This run uses the ASAP7 PDK with modified .lib files. The gates' delay, capacitance and power values were changed, so the results differ from those of the original ASAP7. The other PDK files (.lef, .gds, wire RC) are unchanged.

===== src/rtl/pipe_hazard_ctrl.sv =====
// Pipeline interlock/forwarding controller with an EX..WB destination scoreboard.
// Define PIPE_HAZARD_CTRL_FWD_EN to build operand forwarding (load-use interlock only).
module pipe_hazard_ctrl #(
  parameter int REG_AW = 5,
  parameter int DEPTH  = 3,
  parameter int FSW    = $clog2(DEPTH)
) (
  input  logic              clk,
  input  logic              rst,
  input  logic              id_valid,
  input  logic              id_rs_en,
  input  logic              id_rt_en,
  input  logic [REG_AW-1:0] id_rs,
  input  logic [REG_AW-1:0] id_rt,
  input  logic              id_wr_en,
  input  logic [REG_AW-1:0] id_rd,
  input  logic              id_is_load,
  input  logic              ex_br_taken,
  output logic              stall,
  output logic              bubble,
  output logic              flush,
  output logic [FSW-1:0]    fwd_a_sel,
  output logic [FSW-1:0]    fwd_b_sel,
  output logic [31:0]       stall_cnt,
  output logic [31:0]       flush_cnt
);

`ifdef PIPE_HAZARD_CTRL_FWD_EN
  typedef struct packed {
    logic              v;
    logic              wr;
    logic [REG_AW-1:0] rd;
    logic              ld;
  } sb_t;
`else
  typedef struct packed {
    logic              v;
    logic              wr;
    logic [REG_AW-1:0] rd;
  } sb_t;
`endif

  sb_t  sb_p0 [DEPTH];
  sb_t  sb_in;
  logic haz;

  function automatic logic src_match(input logic en, input logic [REG_AW-1:0] r, input sb_t e);
    return en && (r != '0) && e.v && e.wr && (e.rd == r);
  endfunction

  function automatic logic [31:0] sat_inc(input logic [31:0] c, input logic en);
    return (en && (c != 32'hFFFF_FFFF)) ? c + 32'd1 : c;
  endfunction

`ifdef PIPE_HAZARD_CTRL_FWD_EN
  logic [FSW-1:0] sel_a, sel_b;

  // Scanning oldest to youngest lets the youngest match overwrite the select.
  always_comb begin
    sel_a = '0;
    sel_b = '0;
    for (int k = DEPTH - 2; k >= 0; k--) begin
      if (src_match(id_rs_en, id_rs, sb_p0[k])) sel_a = FSW'(k + 1);
      if (src_match(id_rt_en, id_rt, sb_p0[k])) sel_b = FSW'(k + 1);
    end
    haz = sb_p0[0].ld &&
          (src_match(id_rs_en, id_rs, sb_p0[0]) || src_match(id_rt_en, id_rt, sb_p0[0]));
  end

  assign fwd_a_sel = rst ? sel_a : '0;
  assign fwd_b_sel = rst ? sel_b : '0;
  assign sb_in     = bubble ? '0 : '{v: 1'b1, wr: id_wr_en, rd: id_rd, ld: id_is_load};
`else
  logic unused_ld;

  // WB (entry DEPTH-1) is excluded: the register file is write-before-read.
  always_comb begin
    haz = 1'b0;
    for (int k = 0; k <= DEPTH - 2; k++) begin
      if (src_match(id_rs_en, id_rs, sb_p0[k]) || src_match(id_rt_en, id_rt, sb_p0[k]))
        haz = 1'b1;
    end
  end

  assign fwd_a_sel = '0;
  assign fwd_b_sel = '0;
  assign unused_ld = id_is_load;
  assign sb_in     = bubble ? '0 : '{v: 1'b1, wr: id_wr_en, rd: id_rd};
`endif

  // A taken branch overrides the interlock; reset forces both low at once.
  assign flush  = ex_br_taken & rst;
  assign stall  = id_valid & haz & ~ex_br_taken & rst;
  assign bubble = stall | flush | ~id_valid;

  // Scoreboard shift EX -> WB and saturating event counters
  always_ff @(posedge clk or negedge rst) begin
    if (!rst) begin
      for (int k = 0; k < DEPTH; k++) sb_p0[k] <= '0;
      stall_cnt <= '0;
      flush_cnt <= '0;
    end else begin
      sb_p0[0] <= sb_in;
      for (int k = 1; k < DEPTH; k++) sb_p0[k] <= sb_p0[k-1];
      stall_cnt <= sat_inc(stall_cnt, stall);
      flush_cnt <= sat_inc(flush_cnt, flush);
    end
  end

endmodule


===== config.mk =====
export PLATFORM = asap7
export DESIGN_NAME = pipe_hazard_ctrl
export DESIGN_NICKNAME = d
export VERILOG_FILES = /design/src/rtl/pipe_hazard_ctrl.sv
export SDC_FILE = /design/constraint.sdc
export NUM_CORES = 1
export LEC_CHECK = 0
export BC_NLDM_LIB_FILES = /design/modified/asap7sc7p5t_AO_RVT_FF_nldm_211120.lib /design/modified/asap7sc7p5t_INVBUF_RVT_FF_nldm_220122.lib /design/modified/asap7sc7p5t_OA_RVT_FF_nldm_211120.lib /design/modified/asap7sc7p5t_SIMPLE_RVT_FF_nldm_211120.lib /design/modified/asap7sc7p5t_SEQ_RVT_FF_nldm_220123.lib
export BUFFER_PORTS_ARGS = -buffer_cell BUFx2_ASAP7_75t_R
export CAP_MARGIN = 20
export CORE_MARGIN = 0.5
export CORE_UTILIZATION = 45
export CORNER = BC
export DETAILED_ROUTE_END_ITERATION = 7
export MAX_ROUTING_LAYER = M5
export PLACE_DENSITY = 0.69
export SLEW_MARGIN = 40
export SYNTH_ARGS = -nofsm -noshare
export SYNTH_HDL_FRONTEND = slang
export SYNTH_SLANG_ARGS = --single-unit

===== constraint.sdc =====
# times in ps, capacitances in fF
create_clock -name clk -period 220 [get_ports clk]
set_clock_uncertainty 15 [all_clocks]
set_input_delay 44 -clock clk [delete_from_list [all_inputs] [get_ports clk]]
set_output_delay 44 -clock clk [all_outputs]
set_load 10 [all_outputs]

===== asap7_excerpts/config.mk =====
# Some lines of asap7/config.mk
# A value set with ?= is a default, which the design's own settings replace.
export DONT_USE_CELLS          = *x1p*_ASAP7* *xp*_ASAP7*
export DONT_USE_CELLS          += SDF* ICG*
export IO_PLACER_H             ?= M4
export IO_PLACER_V             ?= M5
export PLACE_DENSITY ?= 0.60
export MIN_ROUTING_LAYER       ?= M2
export MIN_CLK_ROUTING_LAYER   ?= M4
export MAX_ROUTING_LAYER       ?= M7

===== asap7_excerpts/tech.lef =====
# Some lines of asap7/lef/asap7_tech_1x_201209.lef
LAYER M1
  TYPE ROUTING ;
  DIRECTION VERTICAL ;
  PITCH 0.036 ;
  WIDTH 0.018 ;
END M1
LAYER M2
  TYPE ROUTING ;
  DIRECTION HORIZONTAL ;
  WIDTH 0.018 ;
  PITCH 0.045 0.036 ;
END M2
LAYER M3
  TYPE ROUTING ;
  DIRECTION VERTICAL ;
  PITCH 0.036 ;
  WIDTH 0.018 ;
END M3
LAYER M4
  TYPE ROUTING ;
  DIRECTION HORIZONTAL ;
  PITCH 0.048 ;
  WIDTH 0.024 ;
END M4
LAYER M5
  TYPE ROUTING ;
  DIRECTION VERTICAL ;
  PITCH 0.048 ;
  WIDTH 0.024 ;
END M5
LAYER M6
  TYPE ROUTING ;
  DIRECTION HORIZONTAL ;
  PITCH 0.064 ;
  WIDTH 0.032 ;
END M6
LAYER M7
  TYPE ROUTING ;
  DIRECTION VERTICAL ;
  PITCH 0.064 ;
  WIDTH 0.032 ;
  TYPE ROUTING ;
  DIRECTION VERTICAL ;
END M7
# Some lines of asap7/lef/asap7sc7p5t_28_R_1x_220121a.lef
SITE asap7sc7p5t
  CLASS CORE ;
  SIZE 0.054 BY 0.270 ;
END asap7sc7p5t

===== asap7_excerpts/setRC.tcl =====
# Some lines of asap7/setRC.tcl
# kohm/um and fF/um, for estimates until the routed wires are extracted.
set_layer_rc -layer M2 -resistance 4.62311E-02 -capacitance 1.84542E-01
set_layer_rc -layer M3 -resistance 3.63251E-02 -capacitance 1.53955E-01
set_layer_rc -layer M4 -resistance 2.03083E-02 -capacitance 1.89434E-01
set_layer_rc -layer M5 -resistance 1.93005E-02 -capacitance 1.71593E-01
set_layer_rc -layer M6 -resistance 1.18619E-02 -capacitance 1.76146E-01
set_layer_rc -layer M7 -resistance 1.25311E-02 -capacitance 1.47030E-01
set_wire_rc -signal -resistance 3.23151E-02 -capacitance 1.73323E-01
set_wire_rc -clock -resistance 5.13971E-02 -capacitance 1.44549E-01

===== asap7_excerpts/modified/cells.lib =====
/* modified .lib (not the original values) */
/* An excerpt, not the whole library; the values are the modified ones that the flow read. Cells:
   for some kinds of gate, the type with the most total area after synthesis of the first run. Some
   cells of the worst setup path after layout of the first run are included. Some of that path's
   arcs have their delay table, with only the index points near the path's slews and loads. Of an
   arc's conditions, only those that set its delay on the path are kept. Further tables are
   examples, with their first few index points only. All files have the units and conditions of the
   first. Everything else is left out. */
/* /design/modified/asap7sc7p5t_AO_RVT_FF_nldm_211120.lib (modified) */
library (asap7sc7p5t_AO_RVT_FF_nldm_211120) {
  delay_model : table_lookup;
  capacitive_load_unit (1,ff);
  leakage_power_unit : "1pW";
  time_unit : "1ps";
  voltage_unit : "1V";
  nom_voltage : 0.77;
  lu_table_template (delay_template_7x7_x1) {
    variable_1 : input_net_transition;
    variable_2 : total_output_net_capacitance;
  }
  cell (AO32x1_ASAP7_75t_R) {
    area : 0.11664;
    pin (Y) {
      direction : output;
      function : "(A1 * A2 * A3) + (B1 * B2)";
      max_capacitance : 46.08;
      timing () {
        related_pin : "B2";
        timing_sense : positive_unate;
        timing_type : combinational;
        when : "(A1 * A2 * !A3 * B1)";
        cell_rise (delay_template_7x7_x1) {
          index_1 ("10, 20");
          index_2 ("0.72, 1.44, 2.88");
          values ( \
            "11.0783, 12.8256, 15.7501", \
            "12.1902, 13.9419, 16.8687" \
          );
        }
      }
    }
    pin (A1) {
      direction : input;
      capacitance : 0.483662;
    }
    pin (A2) {
      direction : input;
      capacitance : 0.408671;
    }
    pin (A3) {
      direction : input;
      capacitance : 0.45018;
    }
    pin (B1) {
      direction : input;
      capacitance : 0.422741;
    }
    pin (B2) {
      direction : input;
      capacitance : 0.385487;
    }
  }
  cell (AOI21x1_ASAP7_75t_R) {
    area : 0.11664;
    leakage_power () {
      value : 151.89;
    }
    pin (Y) {
      direction : output;
      function : "(!A1 * !B) + (!A2 * !B)";
      max_capacitance : 23.04;
    }
    pin (A1) {
      direction : input;
      capacitance : 1.07862;
    }
    pin (A2) {
      direction : input;
      capacitance : 0.9481;
    }
    pin (B) {
      direction : input;
      capacitance : 1.08021;
    }
  }
}
/* /design/modified/asap7sc7p5t_INVBUF_RVT_FF_nldm_220122.lib (modified) */
library (asap7sc7p5t_INVBUF_RVT_FF_nldm_211120) {
  lu_table_template (delay_template_7x7_x1) {
    variable_1 : input_net_transition;
    variable_2 : total_output_net_capacitance;
  }
  power_lut_template (power_template_7x7_x1) {
    variable_1 : input_transition_time;
    variable_2 : total_output_net_capacitance;
  }
  cell (BUFx2_ASAP7_75t_R) {
    area : 0.0729;
    leakage_power () {
      value : 135.687;
    }
    pin (Y) {
      direction : output;
      function : "A";
      max_capacitance : 92.16;
      timing () {
        related_pin : "A";
        timing_sense : positive_unate;
        timing_type : combinational;
        cell_rise (delay_template_7x7_x1) {
          index_1 ("5, 10, 20");
          index_2 ("2.88, 5.76, 11.52, 23.04");
          values ( \
            "7.72436, 9.81592, 13.7735, 21.5535", \
            "8.50777, 10.6006, 14.5575, 22.3353", \
            "9.8941, 11.9816, 15.938, 23.7213" \
          );
        }
      }
    }
    pin (A) {
      direction : input;
      capacitance : 0.617435;
    }
  }
  cell (INVx1_ASAP7_75t_R) {
    area : 0.04374;
    leakage_power () {
      value : 45.6627;
    }
    pin (Y) {
      direction : output;
      function : "!A";
      max_capacitance : 46.08;
      internal_power () {
        related_pin : "A";
        rise_power (power_template_7x7_x1) {
          index_1 ("5, 10");
          index_2 ("0.72, 1.44");
          values ( \
            "0.28725, 0.295841", \
            "0.276572, 0.281743" \
          );
        }
      }
    }
    pin (A) {
      direction : input;
      capacitance : 0.656367;
    }
  }
  cell (INVx2_ASAP7_75t_R) {
    area : 0.05832;
    pin (Y) {
      direction : output;
      function : "!A";
      max_capacitance : 92.16;
      timing () {
        related_pin : "A";
        timing_sense : negative_unate;
        timing_type : combinational;
        cell_rise (delay_template_7x7_x1) {
          index_1 ("5, 10, 20");
          index_2 ("1.44, 2.88");
          values ( \
            "2.5434, 3.55426", \
            "3.26427, 4.43522", \
            "4.29465, 5.85671" \
          );
        }
      }
    }
    pin (A) {
      direction : input;
      capacitance : 1.26763;
    }
  }
}
/* /design/modified/asap7sc7p5t_OA_RVT_FF_nldm_211120.lib (modified) */
library (asap7sc7p5t_OA_RVT_FF_nldm_211120) {
  lu_table_template (delay_template_7x7_x1) {
    variable_1 : input_net_transition;
    variable_2 : total_output_net_capacitance;
  }
  cell (OA21x2_ASAP7_75t_R) {
    area : 0.10206;
    leakage_power () {
      value : 242.706;
    }
    pin (Y) {
      direction : output;
      function : "(A1 * B) + (A2 * B)";
      max_capacitance : 92.16;
      timing () {
        related_pin : "A1";
        timing_sense : positive_unate;
        timing_type : combinational;
        cell_rise (delay_template_7x7_x1) {
          index_1 ("5, 10, 20");
          index_2 ("1.44, 2.88");
          values ( \
            "15.4645, 17.9666", \
            "16.9095, 19.4122", \
            "19.68, 22.1569" \
          );
        }
      }
    }
    pin (A1) {
      direction : input;
      capacitance : 0.507053;
    }
    pin (A2) {
      direction : input;
      capacitance : 0.531762;
    }
    pin (B) {
      direction : input;
      capacitance : 0.521783;
    }
  }
}
/* /design/modified/asap7sc7p5t_SIMPLE_RVT_FF_nldm_211120.lib (modified) */
library (asap7sc7p5t_SIMPLE_RVT_FF_nldm_250407) {
  lu_table_template (delay_template_7x7) {
    variable_1 : input_net_transition;
    variable_2 : total_output_net_capacitance;
  }
  power_lut_template (power_template_7x7) {
    variable_1 : input_transition_time;
    variable_2 : total_output_net_capacitance;
  }
  cell (AND2x2_ASAP7_75t_R) {
    area : 0.08748;
    cell_leakage_power : 103.27;
    leakage_power () {
      value : 103.27;
    }
    pin (Y) {
      direction : output;
      function : "(A * B)";
      max_capacitance : 92.16;
    }
    pin (A) {
      direction : input;
      capacitance : 0.542906;
    }
    pin (B) {
      direction : input;
      capacitance : 0.553931;
    }
  }
  cell (AND5x1_ASAP7_75t_R) {
    area : 0.11664;
    pin (Y) {
      direction : output;
      function : "(A * B * C * D * E)";
      max_capacitance : 368.64;
      timing () {
        related_pin : "D";
        timing_sense : positive_unate;
        timing_type : combinational;
        cell_rise (delay_template_7x7) {
          index_1 ("5, 10");
          index_2 ("5.76, 11.52, 23.04");
          values ( \
            "40.7726, 55.8942, 84.8387", \
            "41.4986, 56.635, 85.5944" \
          );
        }
      }
    }
    pin (A) {
      direction : input;
      capacitance : 0.54315;
    }
    pin (B) {
      direction : input;
      capacitance : 0.500197;
    }
    pin (C) {
      direction : input;
      capacitance : 0.498841;
    }
    pin (D) {
      direction : input;
      capacitance : 0.498532;
    }
    pin (E) {
      direction : input;
      capacitance : 0.537989;
    }
  }
  cell (NAND2x1_ASAP7_75t_R) {
    area : 0.08748;
    cell_leakage_power : 129.981;
    leakage_power () {
      value : 129.981;
    }
    pin (Y) {
      direction : output;
      function : "(!A) + (!B)";
      max_capacitance : 46.08;
      timing () {
        related_pin : "A";
        timing_sense : negative_unate;
        timing_type : combinational;
        cell_rise (delay_template_7x7) {
          index_1 ("5, 10, 20");
          index_2 ("0.72, 1.44, 2.88");
          values ( \
            "5.50601, 6.92761, 9.691", \
            "6.66973, 8.09982, 10.882", \
            "8.72895, 10.4305, 13.3224" \
          );
        }
      }
    }
    pin (A) {
      direction : input;
      capacitance : 1.18688;
    }
    pin (B) {
      direction : input;
      capacitance : 1.1886;
    }
  }
  cell (NOR3x1_ASAP7_75t_R) {
    area : 0.16038;
    cell_leakage_power : 67.8814;
    leakage_power () {
      value : 67.8814;
    }
    pin (Y) {
      direction : output;
      function : "(!A * !B * !C)";
      max_capacitance : 46.08;
      timing () {
        related_pin : "A";
        timing_sense : negative_unate;
        timing_type : combinational;
        cell_rise (delay_template_7x7) {
          index_1 ("5, 10, 20");
          index_2 ("0.72, 1.44");
          values ( \
            "4.3879, 5.73793", \
            "5.27907, 6.6472", \
            "6.40499, 8.20596" \
          );
        }
      }
    }
    pin (A) {
      direction : input;
      capacitance : 1.30606;
    }
    pin (B) {
      direction : input;
      capacitance : 1.27081;
    }
    pin (C) {
      direction : input;
      capacitance : 1.23505;
    }
  }
  cell (OR3x1_ASAP7_75t_R) {
    area : 0.08748;
    pin (Y) {
      direction : output;
      function : "(A) + (B) + (C)";
      max_capacitance : 46.08;
      timing () {
        related_pin : "B";
        timing_sense : positive_unate;
        timing_type : combinational;
        cell_rise (delay_template_7x7) {
          index_1 ("5, 10, 20");
          index_2 ("2.88, 5.76");
          values ( \
            "11.5203, 16.851", \
            "12.5516, 17.89", \
            "14.1098, 19.4596" \
          );
        }
      }
    }
    pin (A) {
      direction : input;
      capacitance : 0.555641;
    }
    pin (B) {
      direction : input;
      capacitance : 0.521209;
    }
    pin (C) {
      direction : input;
      capacitance : 0.549328;
    }
  }
  cell (OR4x1_ASAP7_75t_R) {
    area : 0.10206;
    cell_leakage_power : 77.1678;
    leakage_power () {
      value : 77.1678;
    }
    pin (Y) {
      direction : output;
      function : "(A) + (B) + (C) + (D)";
      max_capacitance : 46.08;
    }
    pin (A) {
      direction : input;
      capacitance : 0.558391;
    }
    pin (B) {
      direction : input;
      capacitance : 0.521598;
    }
    pin (C) {
      direction : input;
      capacitance : 0.520484;
    }
    pin (D) {
      direction : input;
      capacitance : 0.535877;
    }
  }
  cell (TIEHIx1_ASAP7_75t_R) {
    area : 0.04374;
    cell_leakage_power : 1.62591;
    leakage_power () {
      value : 1.62591;
    }
    pin (H) {
      direction : output;
      function : "1";
    }
  }
  cell (XNOR2x2_ASAP7_75t_R) {
    area : 0.16038;
    cell_leakage_power : 327.254;
    leakage_power () {
      value : 327.254;
    }
    pin (Y) {
      direction : output;
      function : "(A * B) + (!A * !B)";
      max_capacitance : 92.16;
      internal_power () {
        related_pin : "B";
        rise_power (power_template_7x7) {
          index_1 ("5, 10");
          index_2 ("1.44, 2.88, 5.76");
          values ( \
            "1.4222, 1.44464, 1.46369", \
            "1.40861, 1.42971, 1.44993" \
          );
        }
      }
    }
    pin (A) {
      direction : input;
      capacitance : 0.876614;
    }
    pin (B) {
      direction : input;
      capacitance : 0.821615;
    }
  }
  cell (XOR2x2_ASAP7_75t_R) {
    area : 0.16038;
    pin (Y) {
      direction : output;
      function : "(A * !B) + (!A * B)";
      max_capacitance : 92.16;
      timing () {
        related_pin : "B";
        timing_sense : non_unate;
        timing_type : combinational;
        cell_rise (delay_template_7x7) {
          index_1 ("20, 40");
          index_2 ("1.44, 2.88");
          values ( \
            "16.1608, 17.6561", \
            "18.6852, 20.1739" \
          );
        }
      }
    }
    pin (A) {
      direction : input;
      capacitance : 0.806619;
    }
    pin (B) {
      direction : input;
      capacitance : 0.876209;
    }
  }
}
/* /design/modified/asap7sc7p5t_SEQ_RVT_FF_nldm_220123.lib (modified) */
library (asap7sc7p5t_SEQ_RVT_FF_nldm_220123) {
  lu_table_template (delay_template_7x7) {
    variable_1 : input_net_transition;
    variable_2 : total_output_net_capacitance;
  }
  power_lut_template (passive_power_template_7x1) {
    variable_1 : input_transition_time;
  }
  cell (DFFASRHQNx1_ASAP7_75t_R) {
    area : 0.37908;
    leakage_power () {
      value : 240.245;
    }
    pin (QN) {
      direction : output;
      function : "IQN";
      max_capacitance : 46.08;
      timing () {
        related_pin : "CLK";
        timing_sense : non_unate;
        timing_type : rising_edge;
        cell_fall (delay_template_7x7) {
          index_1 ("5, 10");
          index_2 ("1.44, 2.88, 5.76");
          values ( \
            "30.3305, 35.0675, 42.2924", \
            "31.4834, 36.2209, 43.4437" \
          );
        }
      }
    }
    pin (CLK) {
      direction : input;
      capacitance : 0.467931;
      internal_power () {
        when : "(!D * !RESETN * !SETN * !QN)";
        rise_power (passive_power_template_7x1) {
          index_1 ("5, 10, 20");
          values ( \
            "0.43485, 0.428558, 0.422464" \
          );
        }
      }
    }
    pin (D) {
      direction : input;
      capacitance : 0.579789;
    }
    pin (RESETN) {
      direction : input;
      capacitance : 0.746705;
    }
    pin (SETN) {
      direction : input;
      capacitance : 1.08295;
    }
    ff (IQN,IQNN) {
      clear : "!SETN";
      clocked_on : "CLK";
      next_state : "!D";
      preset : "!RESETN";
    }
  }
}

The following results are with the modified .lib, not the original.
# [Yosys cells after proc, flatten, opt, wreduce, memory -nomap -nowiden]
# Index checks and enable logic that the tools add are counted.
[classes] add_sub_neg=2 n_eq_ne=6 mux=3 bitwise=8 n_reduce_logical=20
[ops] op="$add 32x1->32 const B" count=2
[ops] op="$ne 32x32->1 const B" count=2
[ops] op="$eq 5x5->1" count=4
[ops] op="$logic_and 1x1->1" count=16
[ops] op="$reduce_bool 5->1" count=2
[ops] op="$mux 7" count=1
[ops] op="$and 1x1->1" count=4
[ops] op="$logic_or 1x1->1" count=2
[ops] op="$mux 1" count=2
[ops] op="$not 1->1" count=2
[ops] op="$or 1x1->1" count=2
[totals] ff_bits=78 inputBits=23 elab_cells=47

# [Longest topological paths before layout]
# Gate-level depths: netlist of the first run.
[depth] ltp_word=14 depth_mapped=9 depth_no_buf=8

# [Worst setup path before layout of the first run]
# No wires, ideal clock.
[synth_timing] path_kind="input port to output port" startpoint="in id_rt[1]" endpoint="out bubble" t_arrival_ps=146.8 path_slack_ps=14.2 stages=7 n_path_buf=1 path_cell_list="OR4x1 > OA21x2 > AO32x1 > AOI22x1 > INVx2 > OR3x1 > BUFx2"
[synth_via] elab_chain_cells=13 word_cells_on_any_way=19 cone_classes="eq/ne: 2; mux: 2; bitwise: 5; reduce/logical: 10"
[synth_rtl] item="start, declared" line="14" text="input logic [REG_AW-1:0] id_rt,"
[synth_rtl] item="$reduce_bool 5->1" line="48" text="return en && (r != '0) && e.v && e.wr && (e.rd == r);"
[synth_rtl] item="$logic_and 1x1->1 (4 in a row)" line="48"
[synth_rtl] item="$logic_or 1x1->1" line="80" text="if (src_match(id_rs_en, id_rs, sb_p0[k]) || src_match(id_rt_en, id_rt, sb_p0[k]))"
[synth_rtl] item="$mux 1" line="80"
[synth_rtl] item="$mux 1 *" line="80"
[synth_rtl] item="$and 1x1->1 * (3 in a row)" line="93" text="assign stall = id_valid & haz & ~ex_br_taken & rst;"
[synth_rtl] item="named net stall" line="19" text="output logic stall,"
[synth_rtl] item="$or 1x1->1 * (2 in a row)" line="94" text="assign bubble = stall | flush | ~id_valid;"
[synth_rtl] item="end, declared" line="20" text="output logic bubble,"
# Mark *: on every way through the listed nets, which the timed path passes. The rest lies on a longest branch.

# [Worst setup path in the final report of the first run]
[layout_timing] startpoint="reg sb_p0[16] (netlist bit)" endpoint="out bubble"
[layout_via] elab_chain_cells=10 word_cells_on_any_way=12 cone_classes="eq/ne: 2; mux: 2; bitwise: 5; reduce/logical: 3"
[layout_rtl] item="start, declared" line="43" text="sb_t sb_p0 [DEPTH];"
[layout_rtl] item="$eq 5x5->1" line="48"
[layout_rtl] item="$logic_and 1x1->1" line="48"
[layout_rtl] item="$logic_or 1x1->1 *" line="80"
[layout_rtl] item="$mux 1 * (2 in a row)" line="80"
[layout_rtl] item="$and 1x1->1 * (3 in a row)" line="93"
[layout_rtl] item="$or 1x1->1 * (2 in a row)" line="94"
# Mark *: on every way between the ends. The rest lies on a longest branch, timed or not.

# [The excerpt's cells in the synthesized netlist of the first run]
[synth_cells_by_type] lib_cell="DFFASRHQNx1" count=78 total_area_um2=29.568
[synth_cells_by_type] lib_cell="XNOR2x2" count=44 total_area_um2=7.057
[synth_cells_by_type] lib_cell="INVx1" count=77 total_area_um2=3.368
[synth_cells_by_type] lib_cell="XOR2x2" count=20 total_area_um2=3.208
[synth_cells_by_type] lib_cell="OR4x1" count=26 total_area_um2=2.654
[synth_cells_by_type] lib_cell="OR3x1" count=30 total_area_um2=2.624
[synth_cells_by_type] lib_cell="NOR3x1" count=8 total_area_um2=1.283
[synth_cells_by_type] lib_cell="AND2x2" count=12 total_area_um2=1.050
[synth_cells_by_type] lib_cell="OA21x2" count=8 total_area_um2=0.816
[synth_cells_by_type] lib_cell="BUFx2" count=11 total_area_um2=0.802
[synth_cells_by_type] lib_cell="AND5x1" count=6 total_area_um2=0.700
[synth_cells_by_type] lib_cell="AOI21x1" count=4 total_area_um2=0.467
[synth_cells_by_type] lib_cell="NAND2x1" count=3 total_area_um2=0.262
[synth_cells_by_type] lib_cell="AO32x1" count=2 total_area_um2=0.233
[synth_cells_by_type] lib_cell="INVx2" count=1 total_area_um2=0.058
[synth_cells_by_type] lib_cell="TIEHIx1" count=1 total_area_um2=0.044
[synth_cells_by_type] lib_cell="other types (14)" count=59 total_area_um2=6.007
[synth_cells_by_type] lib_cell="all cells" count=390 total_area_um2=60.201

# [Worst setup path after layout of the first run, arc by arc]
# Loads are pin plus wire capacitance. Wire resistance can move a delay away from a plain table lookup.
[layout_launch] path_kind="flip-flop to output port" launch_clk_at_ps=22.8
[layout_arcs] lib_cell="DFFASRHQNx1" arc="CLK to QN" edge_in_out="rise to fall" input_wire_delay_ps=0.0 input_slew_ps=8.4 load_cap_fF=3.12 arc_delay_ps=36.3 out_arrival_ps=59.1
[layout_arcs] lib_cell="XOR2x2" arc="B to Y" edge_in_out="fall to rise" input_wire_delay_ps=0.4 input_slew_ps=21.6 load_cap_fF=0.61 arc_delay_ps=15.5 out_arrival_ps=75.0
[layout_arcs] lib_cell="AND5x1" arc="D to Y" edge_in_out="rise to rise" input_wire_delay_ps=0.0 input_slew_ps=3.8 load_cap_fF=0.63 arc_delay_ps=27.1 out_arrival_ps=102.2
[layout_arcs] lib_cell="AO32x1" arc="B2 to Y" edge_in_out="rise to rise" input_wire_delay_ps=0.1 input_slew_ps=11.1 load_cap_fF=1.59 arc_delay_ps=13.2 out_arrival_ps=115.4
[layout_arcs] lib_cell="AOI22x1" arc="A1 to Y" edge_in_out="rise to fall" input_wire_delay_ps=0.3 input_slew_ps=9.6 load_cap_fF=2.21 arc_delay_ps=6.3 out_arrival_ps=121.9
[layout_arcs] lib_cell="INVx2" arc="A to Y" edge_in_out="fall to rise" input_wire_delay_ps=0.2 input_slew_ps=11.0 load_cap_fF=1.60 arc_delay_ps=3.5 out_arrival_ps=125.6
[layout_arcs] lib_cell="OR3x1" arc="B to Y" edge_in_out="rise to rise" input_wire_delay_ps=0.1 input_slew_ps=4.1 load_cap_fF=2.98 arc_delay_ps=11.3 out_arrival_ps=137.1
[layout_arcs] lib_cell="BUFx2" arc="A to Y" edge_in_out="rise to rise" input_wire_delay_ps=0.4 input_slew_ps=14.5 load_cap_fF=10.12 arc_delay_ps=13.7 out_arrival_ps=151.1
[layout_path_end] t_arrival_ps=152.0 required_ps=161.0 path_slack_ps=9.0

The following results are with the modified .lib, not the original.
==> results of run 1 <==
-- area by class of cell --
cell class	instances	area share
clock inverters	2	0.001976
inverters	79	0.04742
multi-input cells	218	0.3533
repair buffers	94	0.09405
flip-flops and latches	78	0.4007
clock buffers	14	0.02075
tie cells	82	0.04861
well taps	84	0.03320
-- report_power, final --
group          leakage (nW)  switching (mW)  internal (mW)
Combinational          46.8           0.232          0.163
Sequential             11.2          0.0466          0.592
Clock                  1.99           0.173          0.209
-- Yosys cell counts (all sizes together) --
cell type   n
AND2       12
INV        79
AND3        3
OR2         8
AO21        2
NOR3        8
AND5        6
OR4        26
AOI21       4
AO32        2
XNOR2      44
OAI22       1
BUF        13
TIEHI       1
OR3        31
XOR2       20
TIELO       1
NOR2       12
NAND2       3
OR5        17
AND4        5
OA21        8
OAI21       5
DFFASRHQN  78
AOI22       1
-- metrics by stage --
step / util / setup slack, ps / power, mW
after global placement: 0.5529 / 15.67 / 1.039
after global routing: 0.5657 / 2.749 / 1.454
final: 0.5657 / 8.958 / 1.416
after CTS: 0.5657 / 7.566 / 1.425
after detailed placement: 0.5529 / 15.50 / 1.044
after floorplan: - / 14.20 / 0.9503
-- routing by layer --
metal | wire length, um | share of wire | GRT usage
M2 | 402 | 0.37 | 0.1860
M6 | 0 | 0 | -
M7 | 0 | 0 | -
M3 | 545 | 0.51 | 0.1727
M4 | 79 | 0.073 | 0.02509
M5 | 50 | 0.046 | 0.03821
-- worst max-delay path, cell delays in order (launching register included) --
cell and delay, ps:
DFFASRHQNx1 36, XOR2x2 15, AND5x1 27, AO32x1 13, AOI22x1 6, INVx2 3, OR3x1 11, BUFx2 14
-- cell families (layout without fill, tap and decap cells) --
logic type,after synthesis,in the layout,share of synthesized area
DFF,78,78,0.4912
buffers and inverters,92,189,0.07435
and+or+nand+nor,131,131,0.2199
xor gates and xnor gates,64,64,0.1705
AOI/OAI and AO/OA,23,23,0.04263
other,2,82,0.001453
-- state kept, by name (all words and copies together) (netlist names) --
name	flops
flush_cnt	32
stall_cnt	32
sb_p0	14
-- cells in the final DEF (no fill, tap or decap), types with 6 or more instances in the layout --
master and instances:
OR4x1 26, BUFx4 9, BUFx3 6, OR5x1 17, OR2x2 7, NOR3x1 8
OR3x1 30, DFFASRHQNx1 78, OA21x2 8, AND5x1 6, BUFx2 90, INVx1 77
XNOR2x2 44, NOR2x1 12, TIEHIx1 78, XOR2x2 20, AND2x2 12
-- path summary, 6_finish.rpt --
kind	startpoint	endpoint	slack [ps]	depth (start not counted)
min in group clk	sb_p0[20]	sb_p0[13]	7	1
max in group asynchronous	rst	stall_cnt[16]	146	2
max	sb_p0[16]	bubble	9	7
max reg2reg	flush_cnt[6]	flush_cnt[25]	26	6
min reg2reg	sb_p0[20]	sb_p0[13]	7	1
min	rst	sb_p0[19]	6	1
==> flow_summary_export.csv, run 1 <==
group,metric,value,unit
outcome,status,"finished clean",
global_route,grt_pass1_wl,1.778,mm
logic_synthesis,ys_seq_area_frac,0.4912,
global_route,grt_pass1_vias,3943,
placed_design,place_area,72.11,um^2
logic_synthesis,yosys.area.top_type,"DFFASRHQNx1",
cells_and_area,nets,585,
setup_path,required,161,ps
routing,drc,0,
global_route,grt_overflow_total,0,
setup_path,worst_setup_path_end_kind,"primary output",
routing,vias,4057,
power,p_per_area,19190,nW/um^2
placed_design,post-dp-hpwl,835.8,um
setup_path,path_class,"reg2out",
floorplan,initial_core_util,0.4615,
routing,avgRoutedWirePerCell,1.656,um
logic_synthesis,netlist_instances,390,
cts,cts_tree,"done",
global_route,grt.total_usage,0.1117,
setup_path,critPathArrivalTime,152,ps
floorplan,die_area,157.9,um^2
floorplan,boundaryPins,94,
logic_synthesis,synth-seq-cells,78,
cts,cts_buffer_depth,2,
routing,drt-pass1-iter-count,4,
power,peakVddDrop,6324,uV
cts,cts.sinks,78,
sta,hold_viol,0,
logic_synthesis,yosysUniqueCellTypes,30,
cts,postCtsSetupBuffers,0,
placed_design,gp_congestion,0.5973,
cts,cts_max_level,3,
cells_and_area,instances_no_fill,651,
floorplan,rows,42,
sta,tightestPinTransition,60.67,ps
logic_synthesis,netlist_area,60.20,um^2
cts,cts_resized,0,
sta,setup_violations,0,
floorplan,core_area,130.4,um^2
sta,period_share,0.9593,
cts,tritoncts.num_buffers,9,
sta,clock.fmax,4.738,GHz
logic_synthesis,yosysWarnings,1,
cells_and_area,regArea,29.57,um^2
placed_design,placed_cells,635,
routing,ant_nets,0,
cells_and_area,area_growth,22.57,%
cts,clk_pin_slew,9,ps
routing,drt_iter0_drc,90,
logic_synthesis,synth_area_per_cell,0.1544,um^2
cells_and_area,multi_input_area,26.07,um^2
logic_synthesis,synth_top_area_share,0.4912,
sta,slew_viol_final,0,
cells_and_area,design_area,73.79,um^2
cts,clkLatencyLatePin,24,ps
floorplan,die_y,12.57,um
job,drv_cap,0,
sta,relSlewSlack,0.8104,
sta,whs,5.891,ps
logic_synthesis,synth_area_leaders,"DFFASRHQNx1, XNOR2x2, INVx1",
hold_path,hold_class,"in2async",
power,p_leak,60.00,nW
setup_path,crit_fanout,3,
global_route,grt_max_degree,50,
routing,via_per_inst,6.232,
placed_design,portBuffers,88,
routing,routed_wl,1.078,mm
sta,fin_crit,211.0,ps
sta,grt_setup_unrepaired,"no",
cells_and_area,fill_cells,712,
setup_path,start_kind,"flop",
sta,setup_tns,0,ps
cells_and_area,drive_above_1_share,0.3616,
cts,root_buffer,"BUFx4",
cts,cts_hold_buffers,0,
cells_and_area,antenna_cells,0,
floorplan,die_w,12.57,um
Note: power is estimated with default switching activity, not from simulation.
==> inputs of run 2 (changes only) <==
- CORE_MARGIN: 0.5 -> 1
The following results are with the modified .lib, not the original.
==> flow_summary_export.csv, run 2 (same netlist as run 1, synthesis figures left out) <==
group,metric,value,unit
sta,setup_tns,0,ps
floorplan,rows,42,
cells_and_area,antenna_cells,0,
cts,tritoncts.num_buffers,9,
routing,wl_m4,85,um
setup_path,critPathTopFamily,"simple AND/OR/NAND/NOR gates",
floorplan,die_w,13.57,um
routing,avgRoutedWirePerCell,1.744,um
cts,cts.sinks,78,
sta,grt_setup_unrepaired,"no",
job,drv_cap,0,
power,p_per_area,19570,nW/um^2
setup_path,setup.worst_path.start,"sb_p0[16]",
routing,drt-pass1-iter-count,3,
floorplan,die_area,184.0,um^2
setup_path,path_class,"reg2out",
setup_path,cp.buffers_inverters,2,
setup_path,max_stage_delay,36,ps
sta,fin_crit,210.9,ps
setup_path,worst_setup_path_end_kind,"primary output",
cts,cts_tree,"done",
sta,relSlewSlack,0.7778,
cts,postCtsSetupBuffers,0,
sta,fin_ws,9.070,ps
placed_design,portBuffers,88,
global_route,grt_max_degree,58,
sta,slew_viol_final,0,
sta,hold_viol,0,
floorplan,die_y,13.57,um
routing,routed_wl,1.137,mm
setup_path,r2r_setup_slack,22,ps
power,peakVddDrop,4854,uV
placed_design,gp_congestion,0.5991,
global_route,grt_pass1_wl,1.866,mm
routing,ant_nets,0,
power,p_leak,60.59,nW
setup_path,worstReg2RegStart,"stall_cnt[1]",
setup_path,crit_fanout,3,
cts,clkLatencyLatePin,24,ps
setup_path,critPathArrivalTime,152,ps
sta,tightestPinTransition,71.11,ps
routing,via_per_inst,6.278,
cells_and_area,area_growth,23.10,%
placed_design,dp_slack,15.73,ps
routing,vias,4093,
setup_path,start_kind,"flop",
cells_and_area,nets,586,
global_route,grt.total_usage,0.1037,
outcome,status,"finished clean",
setup_path,cp-endpoint,"bubble",
setup_path,slowest_stage,"DFFASRHQNx1",
cells_and_area,final_cell_mix,"BUFx2, DFFASRHQNx1, TIEHIx1",
routing,drt_iter0_drc,74,
routing,drc,0,
cts,clk_pin_slew,10,ps
floorplan,initial_core_util,0.4615,
cells_and_area,reg_top3,"flush_cnt: 32 flops, stall_cnt: 32 flops, sb_p0: 14 flops",
setup_path,timing.rr.end,"stall_cnt[3]",
setup_path,cp_cell_sequence,"XOR2x2, AND5x1, AO32x1, AOI22x1, INVx2, OR3x1, BUFx2",
setup_path,cp.depth,7,
cts,cts_max_level,3,
setup_path,ff2ff_path_depth,7,
routing,m2_length,427,um
floorplan,boundaryPins,94,
global_route,grt_overflow_total,0,
sta,setup_violations,0,
cts,cts_buffer_depth,2,
global_route,grt_pass1_vias,4120,
cells_and_area,layout_commonest_cell,"BUFx2",
cts,root_buffer,"BUFx4",
setup_path,required,161,ps
placed_design,post-dp-hpwl,870.2,um
cts,cts_hold_buffers,0,
sta,clock.fmax,4.741,GHz
routing,wl_m3,556,um
cts,cts_resized,0,
floorplan,core_area,130.4,um^2
sta,period_share,0.9588,
routing,highest_layer,"M5",
hold_path,hold_class,"in2async",
cells_and_area,drive_above_1_share,0.3627,
## run 2: per-stage QoR
step                      hold WS, ps  instances  area [um^2]  utilization  total power, mW
final                           1.261        652        74.11       0.5682            1.450
after global routing           0.8024        652        74.11       0.5682            1.492
after CTS                       1.612        652        74.11       0.5682            1.461
after detailed placement        7.505        636        72.26       0.5540            1.045
after global placement          7.111        636        72.26       0.5540            1.040
after floorplan                 6.755        470        63.70            -           0.9503
## run 2: power by group
group | internal (mW) | total [mW] | switching [mW]
sequential | 0.592 | 0.638 | 0.0466
clock | 0.239 | 0.416 | 0.177
combinational | 0.163 | 0.396 | 0.233
total | 0.994 | 1.45 | 0.457
## run 2: worst min-delay path by stage
| stage | end | slack, ps | cells past startpoint |
|---|---|---|---|
| floorplan | sb_p0[13] | 7 | 1 |
| global placement | sb_p0[13] | 7 | 1 |
| detailed placement | sb_p0[12] | 8 | 1 |
| CTS | flush_cnt[2] | 2 | 1 |
| global route | flush_cnt[2] | 0.8 | 1 |
| finish | flush_cnt[2] | 1 | 1 |
## run 2: per-layer routing
metal  up-vias  GRT usage
M1        1545          -
M2        2241     0.1684
M3         238     0.1576
M4          69    0.02593
M5           0    0.03996
M6           0          -
M7           -          -
## run 2: area by class of cell
cell class / count / area (um^2)
Clock buffer: 14 / 1.691
Clock inverter: 2 / 0.1604
Fill cell: 727 / 56.32
Inverter: 79 / 3.499
Multi-Input combinational cell: 218 / 26.07
Sequential cell: 78 / 29.57
Tap cell: 84 / 2.449
Tie cell: 82 / 3.587
Timing Repair Buffer: 95 / 7.086
